File: src/rtl/hazard_pkg.sv
// Shared definitions for the pipeline hazard controller: FSM state
// encoding, classic 5-stage pipeline indices and a bit-range mask helper.
package hazard_pkg;

  typedef enum logic [0:0] {
    ST_RUN     = 1'b0,
    ST_MD_WAIT = 1'b1
  } hazard_state_t;

  localparam int IF_IDX  = 0;
  localparam int ID_IDX  = 1;
  localparam int EX_IDX  = 2;
  localparam int MEM_IDX = 3;
  localparam int WB_IDX  = 4;

  // Returns a 32-bit word with bits lo..hi (inclusive) set.
  function automatic logic [31:0] range_mask(input int lo, input int hi);
    logic [31:0] m;
    m = '0;
    for (int b = 0; b < 32; b++) begin
      if (b >= lo && b <= hi) begin
        m[b] = 1'b1;
      end
    end
    return m;
  endfunction

endpackage

File: src/rtl/hazard_sat_counter.sv
// Saturating up-counter: increments when i_inc is high, sticks at all-ones.
module hazard_sat_counter #(
  parameter int CNT_W = 32
) (
  input  logic             clk,
  input  logic             reset,
  input  logic             i_inc,
  output logic [CNT_W-1:0] o_count
);

  logic [CNT_W-1:0] r_count;

  // Count enabled cycles, holding at the maximum value once reached.
  always_ff @(posedge clk or posedge reset) begin
    if (reset) begin
      r_count <= '0;
    end else if (i_inc && (r_count != {CNT_W{1'b1}})) begin
      r_count <= r_count + 1'b1;
    end
  end

  assign o_count = r_count;

endmodule

File: src/rtl/pipeline_hazard_ctrl.sv
// Pipeline hazard controller: turns load-use, taken-branch and multi-cycle
// MUL/DIV events into PC enable, per-register enables and bubble flushes.
// Optional performance counters are built only when HAZARD_PERF_CNT_EN is
// defined; otherwise stall_cycles/flush_events are tied to zero.
// STAGE_EX must lie in 2..NUM_STAGES-2.
module pipeline_hazard_ctrl
  import hazard_pkg::*;
#(
  parameter int NUM_STAGES    = 5,
  parameter int STAGE_EX      = EX_IDX,
  parameter int MD_MAX_CYCLES = 40,
  parameter int CNT_W         = 32
) (
  input  logic                  clk,
  input  logic                  reset,
  input  logic                  load_use_hazard,
  input  logic                  branch_taken_ex,
  input  logic                  md_start,
  input  logic                  md_done,
  output logic                  pc_enable,
  output logic [NUM_STAGES-2:0] stage_enable,
  output logic [NUM_STAGES-2:0] stage_flush,
  output logic                  md_busy,
  output logic                  md_timeout,
  output logic [CNT_W-1:0]      stall_cycles,
  output logic [CNT_W-1:0]      flush_events
);

  localparam int NR   = NUM_STAGES - 1;
  localparam int WD_W = $clog2(MD_MAX_CYCLES + 1);

  // Load-use: freeze everything in front of ID/EX, bubble into EX.
  localparam logic [NR-1:0] LU_HOLD  = NR'(range_mask(0, STAGE_EX - 2));
  localparam logic [NR-1:0] LU_BUB   = NR'(range_mask(STAGE_EX - 1, STAGE_EX - 1));
  // Taken branch: squash the wrong-path instructions fetched behind it.
  localparam logic [NR-1:0] BR_FLUSH = NR'(range_mask(0, STAGE_EX - 1));
  // MUL/DIV: hold the op in EX, bubble into MEM, let older ones drain.
  localparam logic [NR-1:0] MD_HOLD  = NR'(range_mask(0, STAGE_EX - 1));
  localparam logic [NR-1:0] MD_BUB   = NR'(range_mask(STAGE_EX, STAGE_EX));

  localparam logic [WD_W-1:0] WD_LAST = WD_W'(MD_MAX_CYCLES - 1);

  hazard_state_t   r_state;
  hazard_state_t   w_state_next;
  logic [WD_W-1:0] r_wd;
  logic [WD_W-1:0] w_wd_next;

  // State and watchdog registers.
  always_ff @(posedge clk or posedge reset) begin
    if (reset) begin
      r_state <= ST_RUN;
      r_wd    <= '0;
    end else begin
      r_state <= w_state_next;
      r_wd    <= w_wd_next;
    end
  end

  // Next-state and pipeline control outputs.
  always_comb begin
    w_state_next = r_state;
    w_wd_next    = r_wd;
    pc_enable    = 1'b1;
    stage_enable = '1;
    stage_flush  = '0;
    md_timeout   = 1'b0;

    case (r_state)
      ST_RUN: begin
        w_wd_next = '0;
        if (branch_taken_ex) begin
          stage_flush = BR_FLUSH;
        end else if (md_start && !md_done) begin
          // The stall starts in the md_start cycle so the op stays in EX
          // on the next edge instead of being overwritten from ID.
          w_state_next = ST_MD_WAIT;
          pc_enable    = 1'b0;
          stage_enable = ~MD_HOLD;
          stage_flush  = MD_BUB;
        end else if (load_use_hazard) begin
          pc_enable    = 1'b0;
          stage_enable = ~LU_HOLD;
          stage_flush  = LU_BUB;
        end
      end
      ST_MD_WAIT: begin
        // Hazard and new-start inputs are meaningless while EX is occupied.
        if (md_done) begin
          w_state_next = ST_RUN;
        end else if (r_wd == WD_LAST) begin
          md_timeout   = 1'b1;
          w_state_next = ST_RUN;
        end else begin
          w_wd_next    = r_wd + 1'b1;
          pc_enable    = 1'b0;
          stage_enable = ~MD_HOLD;
          stage_flush  = MD_BUB;
        end
      end
      default: begin
        w_state_next = ST_RUN;
      end
    endcase

    // Outputs sit at their idle values for as long as reset is held.
    if (reset) begin
      pc_enable    = 1'b1;
      stage_enable = '1;
      stage_flush  = '0;
      md_timeout   = 1'b0;
    end
  end

  assign md_busy = (r_state == ST_MD_WAIT);

`ifdef HAZARD_PERF_CNT_EN
  logic w_stall_inc;
  logic w_flush_inc;

  assign w_stall_inc = ~pc_enable;
  assign w_flush_inc = |stage_flush;

  hazard_sat_counter #(.CNT_W(CNT_W)) u_stall_cnt (
    .clk     (clk),
    .reset   (reset),
    .i_inc   (w_stall_inc),
    .o_count (stall_cycles)
  );

  hazard_sat_counter #(.CNT_W(CNT_W)) u_flush_cnt (
    .clk     (clk),
    .reset   (reset),
    .i_inc   (w_flush_inc),
    .o_count (flush_events)
  );
`else
  assign stall_cycles = '0;
  assign flush_events = '0;
`endif

endmodule

File: config.mk
export PLATFORM = ihp-sg13g2
export DESIGN_NAME = pipeline_hazard_ctrl
export DESIGN_NICKNAME = d
export VERILOG_FILES = /design/src/rtl/hazard_pkg.sv /design/src/rtl/hazard_sat_counter.sv /design/src/rtl/pipeline_hazard_ctrl.sv
export SDC_FILE = /design/constraint.sdc
export NUM_CORES = 1
export LEC_CHECK = 0
export ABC_AREA = 1
export BUFFER_PORTS_ARGS = -buffer_cell sg13g2_buf_2
export CAP_MARGIN = 20
export CORE_AREA = 25 25 88 91
export DETAILED_ROUTE_END_ITERATION = 12
export DIE_AREA = 0 0 113 116
export PLACE_DENSITY = 0.83
export SYNTH_ARGS = -nofsm -noshare
export SYNTH_HDL_FRONTEND = slang
export SYNTH_SLANG_ARGS = --single-unit
File: constraint.sdc
create_clock -name clk -period 1.05 [get_ports clk]
set_input_delay 0.21 -clock clk [delete_from_list [all_inputs] [get_ports clk]]
set_output_delay 0.21 -clock clk [all_outputs]
set_load 0.05 [all_outputs]
File: ihp-sg13g2_excerpts/config.mk
# From ihp-sg13g2/config.mk (excerpt)
# A value set with ?= is a default, which the design's own settings replace.
export DONT_USE_CELLS += \
sg13g2_lgcp_1 \
sg13g2_sighold \
sg13g2_slgcp_1 \
sg13g2_dfrbp_2
export IO_PLACER_V ?= Metal2
export IO_PLACER_H ?= Metal3
export CORE_MARGIN ?= 17.5
export PLACE_DENSITY ?= 0.65
export MIN_ROUTING_LAYER    ?= Metal2
export MAX_ROUTING_LAYER    ?= Metal5
File: ihp-sg13g2_excerpts/tech.lef
# From ihp-sg13g2/lef/sg13g2_tech.lef (excerpt)
LAYER Metal2
  TYPE ROUTING ;
  DIRECTION VERTICAL ;
  PITCH 0.48 ;
  WIDTH 0.20 ;
END Metal2
LAYER Metal3
  TYPE ROUTING ;
  DIRECTION HORIZONTAL ;
  PITCH 0.42 ;
  WIDTH 0.20 ;
END Metal3
LAYER Metal4
  TYPE ROUTING ;
  DIRECTION VERTICAL ;
  PITCH 0.48 ;
  WIDTH 0.20 ;
END Metal4
LAYER Metal5
  TYPE ROUTING ;
  DIRECTION HORIZONTAL ;
  PITCH 0.42 ;
  WIDTH 0.20 ;
END Metal5
# From ihp-sg13g2/lef/sg13g2_stdcell.lef (excerpt)
SITE CoreSite
  CLASS CORE ;
  SIZE 0.48 BY 3.78 ;
END CoreSite
File: ihp-sg13g2_excerpts/setRC.tcl
# From ihp-sg13g2/setRC.tcl (excerpt)
# kohm/um and pF/um, for estimates until the routed wires are extracted.
set_layer_rc -layer Metal2 -resistance 2.53519E-03 -capacitance 1.69121E-04
set_layer_rc -layer Metal3 -resistance 1.54329E-03 -capacitance 1.82832E-04
set_layer_rc -layer Metal4 -resistance 6.31424E-04 -capacitance 1.66454E-04
set_layer_rc -layer Metal5 -resistance 6.84051E-04 -capacitance 8.57431E-05
set_wire_rc -signal -resistance 2.07259E-03 -capacitance 1.73072E-04
set_wire_rc -clock -resistance 2.48603E-03 -capacitance 1.44812E-04
File: ihp-sg13g2_excerpts/cells.lib
/* Excerpt of the cell library that the flow read, with its values unchanged. Cells: for some kinds
   of gate, the type with the most instances after synthesis of run 1. It also covers part of the
   worst setup path after layout of run 1. Some of that path's arcs have their delay table, in full.
   Other cells, attributes and tables are omitted. */
/* ihp-sg13g2/lib/sg13g2_stdcell_typ_1p20V_25C.lib */
library (sg13g2_stdcell_typ_1p20V_25C) {
  delay_model : table_lookup;
  capacitive_load_unit (1,pf);
  leakage_power_unit : "1pW";
  time_unit : "1ns";
  voltage_unit : "1V";
  nom_temperature : 25;
  nom_voltage : 1.2;
  operating_conditions (sg13g2_stdcell_typ_1p20V_25C) {
    process : 1;
    temperature : 25;
    voltage : 1.2;
  }
  lu_table_template (TIMING_DELAY_7x7ds1) {
    variable_1 : input_net_transition;
    variable_2 : total_output_net_capacitance;
  }
  cell (sg13g2_buf_1) {
    area : 7.2576;
    cell_leakage_power : 110.317;
    pin (X) {
      direction : "output";
      function : "A";
      max_capacitance : 0.3;
    }
    pin (A) {
      direction : "input";
      capacitance : 0.00226339;
    }
  }
  cell (sg13g2_buf_4) {
    area : 14.5152;
    pin (X) {
      direction : "output";
      function : "A";
      max_capacitance : 1.2;
      timing () {
        related_pin : "A";
        timing_sense : positive_unate;
        timing_type : combinational;
        cell_rise (TIMING_DELAY_7x7ds1) {
          index_1 ("0.0186, 0.0966, 0.174, 0.3294, 0.6408, 1.263, 2.5074");
          index_2 ("0.001, 0.0936, 0.156, 0.2592, 0.432, 0.72, 1.2");
          values ( \
            "0.0708627, 0.146472, 0.190494, 0.262318, 0.382614, 0.582578, 0.915767", \
            "0.112562, 0.189354, 0.233147, 0.305124, 0.425221, 0.625319, 0.958699", \
            "0.142069, 0.221334, 0.264958, 0.336668, 0.456993, 0.657009, 0.989728", \
            "0.186016, 0.270647, 0.313167, 0.384914, 0.504516, 0.704125, 1.03711", \
            "0.250398, 0.343617, 0.387176, 0.458528, 0.576566, 0.774763, 1.10751", \
            "0.343592, 0.452729, 0.497676, 0.567669, 0.685707, 0.882699, 1.21466", \
            "0.476174, 0.609273, 0.659483, 0.731131, 0.84833, 1.04444, 1.3752" \
          );
        }
      }
    }
    pin (A) {
      direction : "input";
      capacitance : 0.00370215;
    }
  }
  cell (sg13g2_dfrbpq_1) {
    area : 48.9888;
    cell_leakage_power : 510.516;
    pin (Q) {
      direction : "output";
      function : "IQ";
      max_capacitance : 0.3;
    }
    pin (CLK) {
      direction : "input";
      capacitance : 0.00276968;
    }
    pin (D) {
      direction : "input";
      capacitance : 0.00141962;
    }
    pin (RESET_B) {
      direction : "input";
      capacitance : 0.00508666;
    }
    ff (IQ,IQN) {
      clear : "RESET_B'";
      clocked_on : "CLK";
      next_state : "D";
    }
  }
  cell (sg13g2_dfrbpq_2) {
    area : 50.8032;
    pin (Q) {
      direction : "output";
      function : "IQ";
      max_capacitance : 0.6;
      timing () {
        related_pin : "CLK";
        timing_sense : non_unate;
        timing_type : rising_edge;
        cell_rise (TIMING_DELAY_7x7ds1) {
          index_1 ("0.0186, 0.0966, 0.174, 0.3294, 0.6408, 1.263, 2.5074");
          index_2 ("0.001, 0.0468, 0.078, 0.1296, 0.216, 0.36, 0.6");
          values ( \
            "0.167479, 0.239245, 0.282804, 0.354412, 0.474129, 0.673521, 1.006", \
            "0.205028, 0.276785, 0.320311, 0.392013, 0.511729, 0.711206, 1.04357", \
            "0.230715, 0.302456, 0.345941, 0.417511, 0.537241, 0.736556, 1.0695", \
            "0.269105, 0.340814, 0.384362, 0.455974, 0.575667, 0.774967, 1.10725", \
            "0.3243, 0.396061, 0.439583, 0.511148, 0.630938, 0.830225, 1.16242", \
            "0.400433, 0.47233, 0.515871, 0.587529, 0.707205, 0.906748, 1.23883", \
            "0.502744, 0.575123, 0.618683, 0.690349, 0.810033, 1.00941, 1.34157" \
          );
        }
      }
    }
    pin (CLK) {
      direction : "input";
      capacitance : 0.00277906;
    }
    pin (D) {
      direction : "input";
      capacitance : 0.00142328;
    }
    pin (RESET_B) {
      direction : "input";
      capacitance : 0.00513072;
    }
    ff (IQ,IQN) {
      clear : "RESET_B'";
      clocked_on : "CLK";
      next_state : "D";
    }
  }
  cell (sg13g2_inv_1) {
    area : 5.4432;
    cell_leakage_power : 63.0032;
    pin (Y) {
      direction : "output";
      function : "!(A)";
      max_capacitance : 0.3;
    }
    pin (A) {
      direction : "input";
      capacitance : 0.00286745;
    }
  }
  cell (sg13g2_nand2_1) {
    area : 7.2576;
    cell_leakage_power : 81.2456;
    pin (Y) {
      direction : "output";
      function : "!(A*B)";
      max_capacitance : 0.3;
    }
    pin (A) {
      direction : "input";
      capacitance : 0.00288593;
    }
    pin (B) {
      direction : "input";
      capacitance : 0.00297812;
    }
  }
  cell (sg13g2_nand2_2) {
    area : 10.8864;
    pin (Y) {
      direction : "output";
      function : "!(A*B)";
      max_capacitance : 0.6;
      timing () {
        related_pin : "B";
        timing_sense : negative_unate;
        timing_type : combinational;
        cell_fall (TIMING_DELAY_7x7ds1) {
          index_1 ("0.0186, 0.0966, 0.174, 0.3294, 0.6408, 1.263, 2.5074");
          index_2 ("0.001, 0.0468, 0.078, 0.1296, 0.216, 0.36, 0.6");
          values ( \
            "0.0335398, 0.133185, 0.199677, 0.309473, 0.493418, 0.799786, 1.31017", \
            "0.0573555, 0.170153, 0.237361, 0.347459, 0.53152, 0.838136, 1.34871", \
            "0.0707263, 0.201703, 0.271956, 0.383336, 0.567648, 0.874229, 1.38559", \
            "0.0874377, 0.253501, 0.332187, 0.450887, 0.638709, 0.946017, 1.45676", \
            "0.109149, 0.33448, 0.431088, 0.567201, 0.771483, 1.08904, 1.60204", \
            "0.141235, 0.454795, 0.580609, 0.752435, 0.993675, 1.34648, 1.8855", \
            "0.190172, 0.620193, 0.797667, 1.02807, 1.33693, 1.76615, 2.37824" \
          );
        }
      }
    }
    pin (A) {
      direction : "input";
      capacitance : 0.00559162;
    }
    pin (B) {
      direction : "input";
      capacitance : 0.00571313;
    }
  }
}
== Word level (Yosys, flattened, before mapping) ==
Index checks and enable logic that the tools add are counted.
Cells by class
  add/subtract/negate cells: 1
  multiply operators: 0
  divide/modulo/power cells: 0
  $lt $le $gt $ge: 0
  equality and inequality tests: 3
  shifts and indexed selects: 0
  multiplexer cells: 32
  bitwise operators: 1
  reductions and logical operators: 3
Operators with widths (count)
  4-bit case mux with 2 select lines: 2
  1-bit 2-to-1 mux: 14
  3-bit 2-to-1 mux: 4
  6-bit 2-to-1 mux: 2
  6-bit case mux with 2 select lines: 1
  2-bit 2-to-1 mux: 5
  4-bit 2-to-1 mux: 2
  6-bit by 1-bit adder with 6-bit output, second input constant: 1
  6-bit equality test, second input constant: 1
  2-bit inequality test, second input constant: 2
  1-bit case mux with 2 select lines: 2
  2-bit AND reduction: 1
  1-bit logical AND: 1
  1-bit zero test: 1
  1-bit NOT: 1
Word-level totals
  flip-flop bits (word level): 7
  bits in latches: 0
  RAM bits: 0
  ROM bits: 0
  input port bits: 6
  word-level logic and storage cells: 42
  memories kept: 0

== Longest topological paths before layout ==
Gate-level depths: netlist of run 1.
  depth in word-level cells: 6
  mapped depth: 7
  mapped depth without buffers: 7

== Worst setup path after synthesis of run 1 ==
Ideal clock, no wire load.
  path type: reg-to-output
  start point: reg r_state (netlist: md_busy)
  end point: out stage_enable[0]
  arrival time: 1.200 ns
  data required time: 0.840 ns
  path slack: -0.360 ns
  cell stages (with the launch flop): 5
  path buffers: 1
  path through: dfrbpq_1 nor2_1 o21ai_1 nand3_1 buf_1
On the way
  longest elaborated chain between the ends: 3
Ends and longest elaborated chain
  start: declaration: RTL line pipeline_hazard_ctrl.sv:43  | hazard_state_t r_state;
  start signal: assignment: RTL line pipeline_hazard_ctrl.sv:54  | r_state <= w_state_next;
  1-bit NOT
  4-bit case mux with 2 select lines (*): RTL line pipeline_hazard_ctrl.sv:68  | case (r_state)
  4-bit 2-to-1 mux (*): RTL line pipeline_hazard_ctrl.sv:106  | if (reset) begin
  end: declaration: RTL line pipeline_hazard_ctrl.sv:21  | output logic [NUM_STAGES-2:0] stage_enable,
Mark *: on every way between the ends. The rest lies on a longest branch, timed or not. The select of a mux whose other input is x is not followed.

== Final worst setup path of run 1 ==
  start point: reg r_wd[5]
  end point: out stage_enable[0]
On the way
  longest elaborated chain between the ends: 5
Ends and longest elaborated chain
  start: declaration: RTL line pipeline_hazard_ctrl.sv:45  | logic [WD_W-1:0] r_wd;
  start signal: assignment: RTL line pipeline_hazard_ctrl.sv:55  | r_wd <= w_wd_next;
  6-bit equality test: RTL line pipeline_hazard_ctrl.sv:90  | end else if (r_wd == WD_LAST) begin
  2-bit 2-to-1 mux: RTL line pipeline_hazard_ctrl.sv:90
  2-bit 2-to-1 mux: RTL line pipeline_hazard_ctrl.sv:88  | if (md_done) begin
  4-bit case mux with 2 select lines: RTL line pipeline_hazard_ctrl.sv:68
  4-bit 2-to-1 mux: RTL line pipeline_hazard_ctrl.sv:106
No other way between the ends. The select of a mux whose other input is x is not followed.

== Use of the excerpt's cells after synthesis of run 1 ==
Cells by type
  buf_1: count 68, area of all instances 493.5 um^2
  inv_1: count 13, area of all instances 70.8 um^2
  nand2_1: count 9, area of all instances 65.3 um^2
  dfrbpq_1: count 7, area of all instances 342.9 um^2
  nand2_2: count 4, area of all instances 43.5 um^2
  other types (16): count 29, area of all instances 281.2 um^2
  total: count 130, area of all instances 1297.3 um^2

== Cell delays on the worst setup path of the routed design of run 1 ==
Extracted parasitics: loads include the wires, and delays are computed at the effective capacitance, not at the whole load.
Launch
  path type: reg-to-output
  launch clock arrival: 0.1460 ns
Arc by arc
  dfrbpq_2: arc CLK to Q, transitions rise to rise, input wire delay 0.0000 ns, slew at the input 0.0450 ns, fanout 2, output load 0.0155 pF, cell delay 0.2029 ns
  inv_4: arc A to Y, transitions rise to fall, input wire delay 0.0001 ns, slew at the input 0.0445 ns, fanout 2, output load 0.0098 pF, cell delay 0.0277 ns
  nor3_2: arc B to Y, transitions fall to rise, input wire delay 0.0001 ns, slew at the input 0.0177 ns, fanout 1, output load 0.0083 pF, cell delay 0.0968 ns
  nand2_2: arc B to Y, transitions rise to fall, input wire delay 0.0001 ns, slew at the input 0.0884 ns, fanout 2, output load 0.0114 pF, cell delay 0.0800 ns
  nand2_2: arc A to Y, transitions fall to rise, input wire delay 0.0001 ns, slew at the input 0.0517 ns, fanout 2, output load 0.0154 pF, cell delay 0.0524 ns
  nand2_2: arc A to Y, transitions rise to fall, input wire delay 0.0002 ns, slew at the input 0.0462 ns, fanout 2, output load 0.0068 pF, cell delay 0.0488 ns
  nand3_1: arc C to Y, transitions fall to rise, input wire delay 0.0000 ns, slew at the input 0.0391 ns, fanout 1, output load 0.0045 pF, cell delay 0.0500 ns
  buf_4: arc A to X, transitions rise to rise, input wire delay 0.0000 ns, slew at the input 0.0451 ns, fanout 2, output load 0.0199 pF, cell delay 0.1004 ns
  buf_8: arc A to X, transitions rise to rise, input wire delay 0.0002 ns, slew at the input 0.0369 ns, fanout 1, output load 0.0562 pF, cell delay 0.0859 ns
End of the path
  arrival time: 0.8928 ns
  data required time: 0.8400 ns
  path slack: -0.0528 ns

==> results of run 1 <==
[area by class of cell]
cell class,count,share of cell area
clock buffer,3,0.0166
clock inverter,1,0.00333
inverter,13,0.0477
multi-input combinational,40,0.243
sequential,7,0.214
tie,67,0.297
timing repair buffer,25,0.178
[worst paths after layout]
kind,endpoint,cells after the start,slack (ns)
min in group asynchronous,r_wd[5]$_DFFE_PP0P_,3,0.59
max,stage_enable[0],8,-0.05
min,r_wd[4]$_DFFE_PP0P_,2,0.32
min reg2reg,r_wd[4]$_DFFE_PP0P_,2,0.32
max reg2reg,r_wd[0]$_DFFE_PP0P_,8,0.20
max in group asynchronous,r_wd[0]$_DFFE_PP0P_,3,0.43
[cell families after synthesis]
logic type / count (synthesis) / synth area share
and+or+nand+nor: 33 / 0.236
buffers and inverters: 81 / 0.435
AOI/OAI and AO/OA: 7 / 0.0531
DFF: 7 / 0.264
other: 2 / 0.0112
[cell usage after synthesis (2+ instances only)]
| master | n | area [um^2] |
|---|---|---|
| nand4_1 | 2 | 21.8 |
| nand3_1 | 3 | 27.2 |
| buf_1 | 68 | 494 |
| nor4_1 | 2 | 21.8 |
| nor2_1 | 5 | 36.3 |
| inv_1 | 13 | 70.8 |
| o21ai_1 | 5 | 45.4 |
| nand2_2 | 4 | 43.5 |
| dfrbpq_1 | 7 | 343 |
| nor3_1 | 2 | 18.1 |
| nand2_1 | 9 | 65.3 |
[state kept, by name (all words and copies together), names as in the netlist]
| register | flops |
|---|---|
| md_busy | 1 |
| r_wd | 6 |
[through the flow]
step / setup WS [ns] / hold WS (ns) / setup TNS, ns
after floorplan: -0.201 / 0.296 / -0.434
after global placement: 0.0481 / 0.315 / 0
after detailed placement: 0.0451 / 0.316 / 0
after CTS: -0.0447 / 0.315 / -0.157
after global routing: -0.159 / 0.344 / -0.629
final: -0.0528 / 0.322 / -0.153
[power groups by stage]
stage               clock [mW]  sequential [mW]  combinational [mW]
finish                   0.116            0.435               0.569
global route             0.134            0.436               0.603
CTS                      0.119            0.434               0.524
detailed placement           0            0.439               0.481
global placement             0            0.439               0.480
floorplan                    0            0.458               0.439
[what timing repair did]
item	in CTS	in global routing
setup buffers	4	4
setup endpoints to repair	5	5
pin swaps	2	2
gates resized for setup	10	6
endpoints found under the hold margin	0	0
[layer usage]
layer	part of all wire	GRT usage	routed length [um]	up-vias
Metal1	-	-	-	324
Metal2	0.60	0.105	2250	214
Metal3	0.40	0.0585	1490	10
Metal4	0.0085	0	32	0
Metal5	0	0	0	-
[worst register-to-register path, stage by stage (launching register included)]
cell and delay (ns):
dfrbpq_2 0.20, inv_4 0.03, nor3_2 0.10, nand2_2 0.08
buf_4 0.08, buf_1 0.08, and2_1 0.08, nand2_1 0.04
o21ai_1 0.04
==> flow_metrics.py, run 1 <==
metrics = {
    "clocking": {
        "clkTransAtPathRegs_ns": 0.05,
        "tritoncts": "done",
        "cts_made_buffers": 3,
        "cts_sinks": 7,
        "clockBufferDepth": 2,
        "cts_root_buffer": "buf_2",
        "htreeDepth": 1,
        "clock_latency_ns": 0.15,
        "hold_buffers": 0,
    },
    "critical_path": {
        "startpoint_type": "flop",
        "crit_type": "flop to output port",
        "slowest_delay_ns": 0.20,
        "crit_fanout": 2,
        "crit_path_end_kind": "output port",
        "cp.arrival_ns": 0.89,
        "crit_required_ns": 0.84,
        "cpMaxStageDelayCell": "dfrbpq_2",
        "path_delay_family": "simple AND/OR/NAND/NOR gates",
        "critPathLaunch": "r_wd[5]$_DFFE_PP0P_",
        "crit_path_frequent_cell": "nand2_2",
        "crit_chain": "inv_4, nor3_2, nand2_2, nand2_2, nand2_2, nand3_1, buf_4, buf_8",
        "path_buf_inv": 3,
        "timing.rr.start": "r_wd[5]$_DFFE_PP0P_",
    },
    "cells_and_area": {
        "fin_nets": 163,
        "stdcell_count": 156,
        "n_antenna_cell": 0,
        "fillers": 267,
        "final_cell_mix": "tielo (65), inv_1 (12), buf_2 (11), buf_1 (10), nand2_1 (8)",
        "syn2layout_area_growth_pct": 26.2,
        "fin_util": 0.408,
        "fin_area_um2": 1640,
        "multi_input_area_um2": 397,
        "final_common_cell": "tielo",
        "regArea_um2": 350,
        "drive_gt1_frac": 0.218,
    },
    "sta": {
        "tightestPinTransition_ns": 0.200,
        "setup_violations": 4,
        "period_minus_slack_ns": 1.10,
        "relSlewSlack": 0.920,
        "drv_fanout": 0,
        "rsz0062_at_grt": "true",
        "fin_ws_ns": -0.0528,
        "max_freq_mhz": 907,
        "finalCritPeriodShare": 1.05,
        "finalClockSkew_ns": 0.00365,
        "drv_slew": 0,
        "hold_viol": 0,
    },
    "floorplan": {
        "io_pins": 81,
        "start_util": 0.324,
        "tap_cells": 0,
        "fp.dieH_um": 116,
        "core_area_um2": 4010,
        "fp.dieArea_um2": 13100,
        "die_x_um": 113,
        "rows": 17,
    },
    "logic_synthesis": {
        "ys.flop_type": "dfrbpq_1",
        "synthDistinctLibCells": 21,
        "syn-cell-area_um2": 1300,
        "synth_seq_cells": 7,
        "synth_cells": 130,
        "ys_seq_area_frac": 0.264,
        "avgSynthCellArea_um2": 9.98,
        "yosys_warnings": 1,
    },
    "routing": {
        "routedWlPerCell_um": 24.2,
        "ant_nets": 0,
        "drt_wl_total_um": 3770,
        "via_per_inst": 3.51,
        "first_pass_iters": 4,
        "drc": 0,
        "dr.first_iter.drc_count": 58,
        "via_count": 548,
    },
    "placed_design": {
        "dpl.hpwl_um": 3310,
        "placedCellCount": 145,
        "placed_area_um2": 1450,
        "globalplace.congestion": 0.566,
        "port_buffers": 13,
    },
    "power": {
        "p_seq_frac": 0.388,
        "p_switching_mw": 0.528,
        "p_per_area_nw_per_um2": 684,
        "p_comb_frac": 0.508,
        "clkPwrFrac": 0.103,
        "ir_drop_mv": 5.09,
        "p_leak_nw": 151,
        "power.total_mw": 1.12,
        "p_int_mw": 0.592,
        "swShare": 0.471,
    },
    "global_routing": {
        "antenna_found_initial": 0,
        "grt_pass1_wl_um": 5210,
        "grt_pass1_vias": 591,
        "overflow": 0,
        "grt_max_degree": 9,
        "grt_use_total": 0.0398,
    },
    "flow_run": {
        "drv_cap": 0,
    },
    "run_status": {
        "outcome": "finished with violations",
        "violations": "negative setup slack",
    },
    "worst_hold_path": {
        "hp-start": "r_wd[4]$_DFFE_PP0P_",
        "hold_class": "flop to flop",
    },
}
No activity file was read; power rests on OpenSTA's default activity.
==> run 2, diff against run 1 <==
--- a/config.mk
+++ b/config.mk
@@ -6,12 +6,13 @@
 export NUM_CORES = 1
 export LEC_CHECK = 0
 export ABC_AREA = 1
-export BUFFER_PORTS_ARGS = -buffer_cell sg13g2_buf_2
 export CAP_MARGIN = 20
 export CORE_AREA = 25 25 88 91
 export DETAILED_ROUTE_END_ITERATION = 12
 export DIE_AREA = 0 0 113 116
-export PLACE_DENSITY = 0.83
+export DONT_BUFFER_PORTS = 1
+export MAX_ROUTING_LAYER = Metal4
+export PLACE_DENSITY = 0.59
 export SYNTH_ARGS = -nofsm -noshare
 export SYNTH_HDL_FRONTEND = slang
 export SYNTH_SLANG_ARGS = --single-unit
==> run 2 against run 1 <==
Compared with the run above:
- the flow still finishes with violations (negative setup slack)
- maximum frequency is 2.1% higher
- first-iteration DRC count down 38%
- critical endpoint is now stage_flush[2]
- worst hold slack lost 0.088 ns
- utilization is 2.0 points lower
- routed wire length is 0.93% lower
==> flow_metrics.py, run 2 (same netlist as run 1, synthesis figures left out) <==
metrics = {
    "clocking": {
        "htreeDepth": 1,
        "tritoncts": "done",
        "clockBufferDepth": 2,
        "cts_sinks": 7,
        "clock_latency_ns": 0.15,
        "cts_root_buffer": "buf_2",
        "clkTransAtPathRegs_ns": 0.04,
        "cts_made_buffers": 3,
    },
    "sta": {
        "period_minus_slack_ns": 1.08,
        "whs_ns": 0.234,
        "relSlewSlack": 0.897,
        "rsz0062_at_grt": "true",
        "fin_ws_ns": -0.0298,
        "max_freq_mhz": 926,
        "drv_fanout": 0,
        "finalClockSkew_ns": 0.00209,
        "setup_violations": 4,
        "tightestPinTransition_ns": 0.258,
        "hold_viol": 0,
        "finalCritPeriodShare": 1.03,
        "drv_slew": 0,
    },
    "global_routing": {
        "overflow": 0,
        "grt_pass1_vias": 565,
        "grt_max_degree": 8,
        "grt_pass1_wl_um": 5120,
        "antenna_found_initial": 0,
        "grt_use_total": 0.0529,
    },
    "run_status": {
        "violations": "negative setup slack",
        "outcome": "finished with violations",
    },
    "critical_path": {
        "crit_chain": "inv_4, nor3_2, nand2_2, nand2_2, a21oi_2, nand2_2, inv_2, buf_8",
        "startpoint_type": "flop",
        "cp.arrival_ns": 0.87,
        "crit_type": "flop to output port",
        "slowest_delay_ns": 0.20,
        "crit_path_end_kind": "output port",
        "crit_path_frequent_cell": "nand2_2",
        "crit_fanout": 3,
        "crit_required_ns": 0.84,
        "cpMaxStageDelayCell": "dfrbpq_2",
        "r2r_slack_ns": 0.15,
    },
    "routing": {
        "dr.first_iter.drc_count": 36,
        "via_count": 534,
        "wirelength_metal2_um": 2360,
        "ant_nets": 0,
        "routedWlPerCell_um": 25.1,
        "drt_wl_total_um": 3730,
        "metal4_length_um": 30,
        "via_per_inst": 3.58,
        "metal3_length_um": 1350,
        "first_pass_iters": 4,
        "drc": 0,
    },
    "cells_and_area": {
        "final_cell_mix": "tielo (65), inv_1 (12), buf_1 (12), nand2_1 (8)",
        "largest_register": "r_wd",
        "multi_input_area_um2": 397,
        "fillers": 276,
        "syn2layout_area_growth_pct": 20.0,
        "fin_area_um2": 1560,
        "fin_nets": 156,
        "fin_util": 0.388,
        "n_antenna_cell": 0,
        "largest_register_ffs": 6,
        "regArea_um2": 348,
        "drive_gt1_frac": 0.161,
        "final_common_cell": "tielo",
    },
    "floorplan": {
        "io_pins": 81,
        "rows": 17,
        "tap_cells": 0,
        "core_area_um2": 4010,
        "die_x_um": 113,
        "fp.dieH_um": 116,
        "start_util": 0.324,
        "fp.dieArea_um2": 13100,
    },
    "placed_design": {
        "port_buffers": 0,
        "dpl.hpwl_um": 3420,
        "placed_area_um2": 1440,
        "place_ws_ns": 0.0710,
        "globalplace.congestion": 0.687,
    },
    "power": {
        "p_leak_nw": 155,
        "ir_drop_mv": 4.22,
        "power.total_mw": 1.09,
        "p_per_area_nw_per_um2": 699,
    },
    "worst_hold_path": {
        "hold_class": "input pin to flop",
    },
    "flow_run": {
        "drv_cap": 0,
    },
}
run 2: changes by cell type in the layout (fill, tap and decap cells not counted), sizes merged:
cell  delta
buf      -7
run 2: final cells by class:
| type | instances | share of cell area |
|---|---|---|
| Clock buffer | 3 | 0.0175 |
| Clock inverter | 1 | 0.00350 |
| Inverter | 13 | 0.0501 |
| Multi-Input combinational cell | 40 | 0.255 |
| Sequential cell | 7 | 0.224 |
| Tie cell | 67 | 0.312 |
| Timing Repair Buffer | 18 | 0.138 |
run 2: timing repair:
action	CTS	global route
setup buffers	5	2
gates resized for setup	3	4
hold buffers	0	0
endpoints found under the setup margin	5	5
pin swaps	2	2
run 2: stage by stage:
step,setup TNS [ns],instances
detailed placement,0,138
CTS,-0.0653,147
floorplan,-0.434,195
global route,-0.397,149
finish,-0.0635,149
global placement,0,138
run 2: worst paths after layout:
path                                        to                 from  depth (start not counted)
setup / recovery                stage_flush[2]  r_wd[5]$_DFFE_PP0P_                          8
hold / removal             r_wd[1]$_DFFE_PP0P_              md_done                          3
setup reg to reg           r_wd[0]$_DFFE_PP0P_  r_wd[5]$_DFFE_PP0P_                          8
hold reg to reg            r_wd[4]$_DFFE_PP0P_  r_wd[4]$_DFFE_PP0P_                          2
max in group asynchronous  r_wd[3]$_DFFE_PP0P_                reset                          2
min in group asynchronous    md_busy$_DFF_PP0_                reset                          2
run 2: critical path, delay by kind of cell (launching register included):
kind | cells | cell delay, ns
simple gates | 4 | 0.31
compound gates | 1 | 0.06
flops | 1 | 0.20
buf+inv | 3 | 0.15
run 2: report_power, final:
group / switching, mW / total (mW) / internal [mW]
clock network: 0.0587 / 0.118 / 0.0591
logic: 0.438 / 0.541 / 0.103
registers: 0.0230 / 0.430 / 0.407
run 2: layer usage:
| layer | share of wire | vias to the layer above | global-route usage |
|---|---|---|---|
| Metal1 | - | 309 | - |
| Metal2 | 0.63 | 217 | 0.105 |
| Metal3 | 0.36 | 8 | 0.0535 |
| Metal4 | 0.0080 | 0 | 0 |
| Metal5 | 0 | - | - |
==> run 3, diff against run 2 <==
==> constraint.sdc (replaced) <==
create_clock -name clk -period 1.3 [get_ports clk]
set_input_delay 0.26 -clock clk [delete_from_list [all_inputs] [get_ports clk]]
set_output_delay 0.26 -clock clk [all_outputs]
set_load 0.05 [all_outputs]
==> run 3 against run 2 <==
Compared with the run above:
- the run now ends clean
- sequential power fell by 19%
- setup slack improved by 0.099 ns
- worst hold slack better by 0.050 ns
- total power down 22%
- utilization decreased by 2.5 points
- cell count shrank 5.4%
- sequential share of layout area rose by 1.2 points
- count of clock-buffer cells in the layout unchanged
- critical path type unchanged
==> flow_metrics.py, run 3 (same netlist as run 1, synthesis figures left out) <==
metrics = {
    "critical_path": {
        "crit_type": "flop to output port",
        "crit_required_ns": 1.04,
        "critPathLaunch": "r_wd[0]$_DFFE_PP0P_",
        "crit_path_frequent_cell": "nand2_2",
        "cp.arrival_ns": 0.97,
        "timing.rr.start": "r_wd[0]$_DFFE_PP0P_",
        "crit_path_end_kind": "output port",
        "crit_fanout": 4,
        "cp-endpoint": "md_timeout",
        "crit_chain": "nand2_2, nor2b_2, nand2_2, buf_4, nor4_2, buf_8",
        "r2r_slack_ns": 0.38,
        "r2r-end": "r_wd[0]$_DFFE_PP0P_",
        "slowest_delay_ns": 0.20,
        "rr_worst_depth": 7,
        "cpMaxStageDelayCell": "dfrbpq_1",
        "startpoint_type": "flop",
    },
    "power": {
        "p_switching_mw": 0.412,
        "swShare": 0.485,
        "ir_drop_mv": 2.37,
        "p_leak_nw": 162,
        "p_int_mw": 0.437,
        "clkPwrFrac": 0.112,
        "p_comb_frac": 0.478,
        "p_per_area_nw_per_um2": 582,
        "p_seq_frac": 0.410,
        "power.total_mw": 0.848,
    },
    "global_routing": {
        "grt.busiest_layer": "Metal2",
        "antenna_found_initial": 0,
        "grt_util_metal4": 0,
        "grt_max_degree": 9,
        "use_metal2": 0.0921,
        "grt_use_total": 0.0512,
        "use_metal3": 0.0594,
        "grt_pass1_vias": 586,
        "overflow": 0,
        "grt_pass1_wl_um": 4920,
    },
    "sta": {
        "max_freq_mhz": 812,
        "drv_slew": 0,
        "setup_violations": 0,
        "relSlewSlack": 0.906,
        "tightestPinTransition_ns": 0.236,
        "rsz0062_at_grt": "true",
        "hold_viol": 0,
        "drv_fanout": 0,
        "finalCritPeriodShare": 0.947,
        "period_minus_slack_ns": 1.23,
        "finalClockSkew_ns": 0.00556,
        "tns_ns": 0,
    },
    "clocking": {
        "clockBufferDepth": 2,
        "cts_sinks": 7,
        "cts_made_buffers": 3,
        "cts_root_buffer": "buf_2",
        "clkTransAtPathRegs_ns": 0.04,
        "tritoncts": "done",
        "clock_latency_ns": 0.15,
        "htreeDepth": 1,
    },
    "cells_and_area": {
        "fin_nets": 148,
        "fin_util": 0.363,
        "n_antenna_cell": 0,
        "drive_gt1_frac": 0.121,
        "syn2layout_area_growth_pct": 12.3,
        "largest_register": "r_wd",
        "final_common_cell": "tielo",
        "final_cell_mix": "tielo (65), inv_1 (13), nand2_1 (9), dfrbpq_1 (7)",
        "largest_register_ffs": 6,
    },
    "floorplan": {
        "rows": 17,
        "tap_cells": 0,
        "start_util": 0.324,
        "die_x_um": 113,
        "io_pins": 81,
        "core_area_um2": 4010,
        "fp.dieH_um": 116,
        "fp.dieArea_um2": 13100,
    },
    "routing": {
        "first_pass_iters": 4,
        "via_per_inst": 3.68,
        "ant_nets": 0,
        "dr.first_iter.drc_count": 25,
        "via_count": 519,
        "routedWlPerCell_um": 25.5,
        "drt_wl_total_um": 3600,
        "drc": 0,
    },
    "placed_design": {
        "globalplace.congestion": 0.719,
        "port_buffers": 0,
        "dpl.hpwl_um": 3300,
    },
    "worst_hold_path": {
        "hold_class": "input pin to flop",
        "hp-start": "md_done",
    },
    "run_status": {
        "outcome": "completed",
    },
    "flow_run": {
        "drv_cap": 0,
    },
}
-- run 3: cell types whose count changed in the layout (fill, tap and decap cells not counted), moves of 2 or more --
cell | before | now
dfrbpq_1 | 4 | 7
buf_4 | 0 | 2
dfrbpq_2 | 3 | 0
buf_8 | 5 | 3
buf_1 | 12 | 5
-- run 3: power groups by stage --
| stage | Clock (mW) | Sequential [mW] | Combinational [mW] |
|---|---|---|---|
| finish | 0.0954 | 0.348 | 0.405 |
| global route | 0.108 | 0.350 | 0.432 |
| CTS | 0.0980 | 0.348 | 0.387 |
| detailed placement | 0 | 0.352 | 0.375 |
| global placement | 0 | 0.351 | 0.373 |
| floorplan | 0 | 0.367 | 0.352 |
-- run 3: final cells by class --
cell class	count	area, um^2
clock buffers	3	27.2
repair buffers	10	136
inverters	13	72.6
fillers	272	2550
clock inverters	1	5.44
flip-flops and latches	7	343
multi-input cells	40	386
tie cells	67	486
-- run 3: how the worst min path moves through the flow --
| stage | endpoint | cells past startpoint |
|---|---|---|
| CTS | r_wd[1]$_DFFE_PP0P_ | 3 |
| detailed placement | r_wd[1]$_DFFE_PP0P_ | 2 |
| global placement | r_wd[1]$_DFFE_PP0P_ | 2 |
| floorplan | r_wd[4]$_DFFE_PP0P_ | 2 |
| finish | r_wd[1]$_DFFE_PP0P_ | 3 |
| global route | r_wd[1]$_DFFE_PP0P_ | 3 |
-- run 3: stage by stage --
stage                     setup slack, ns  instance area (um^2)  hold slack (ns)  instances
after floorplan                    -0.140                  1780            0.296        195
after global placement              0.158                  1360            0.313        134
after detailed placement            0.117                  1360            0.318        134
after CTS                          0.0245                  1410            0.282        138
after global routing              -0.0113                  1460            0.293        141
final                              0.0692                  1460            0.283        141
-- run 3: worst max-delay path, delay by kind of cell, from the launching register on --
kind,cells,cell delay (ns)
buffers and inverters,2,0.23
DFF,1,0.20
and+or+nand+nor,4,0.39
-- run 3: per-layer routing --
layer	wire (um)	share of wire
Metal2	2110	0.59
Metal5	0	0
Metal4	20	0.0056
Metal3	1470	0.41
-- run 3: timing repair --
item                                    CTS  global route
pin swaps                                 0             1
gates resized for setup                   3             3
hold buffers                              0             0
setup buffers                             0             3
endpoints found under the setup margin    3             4
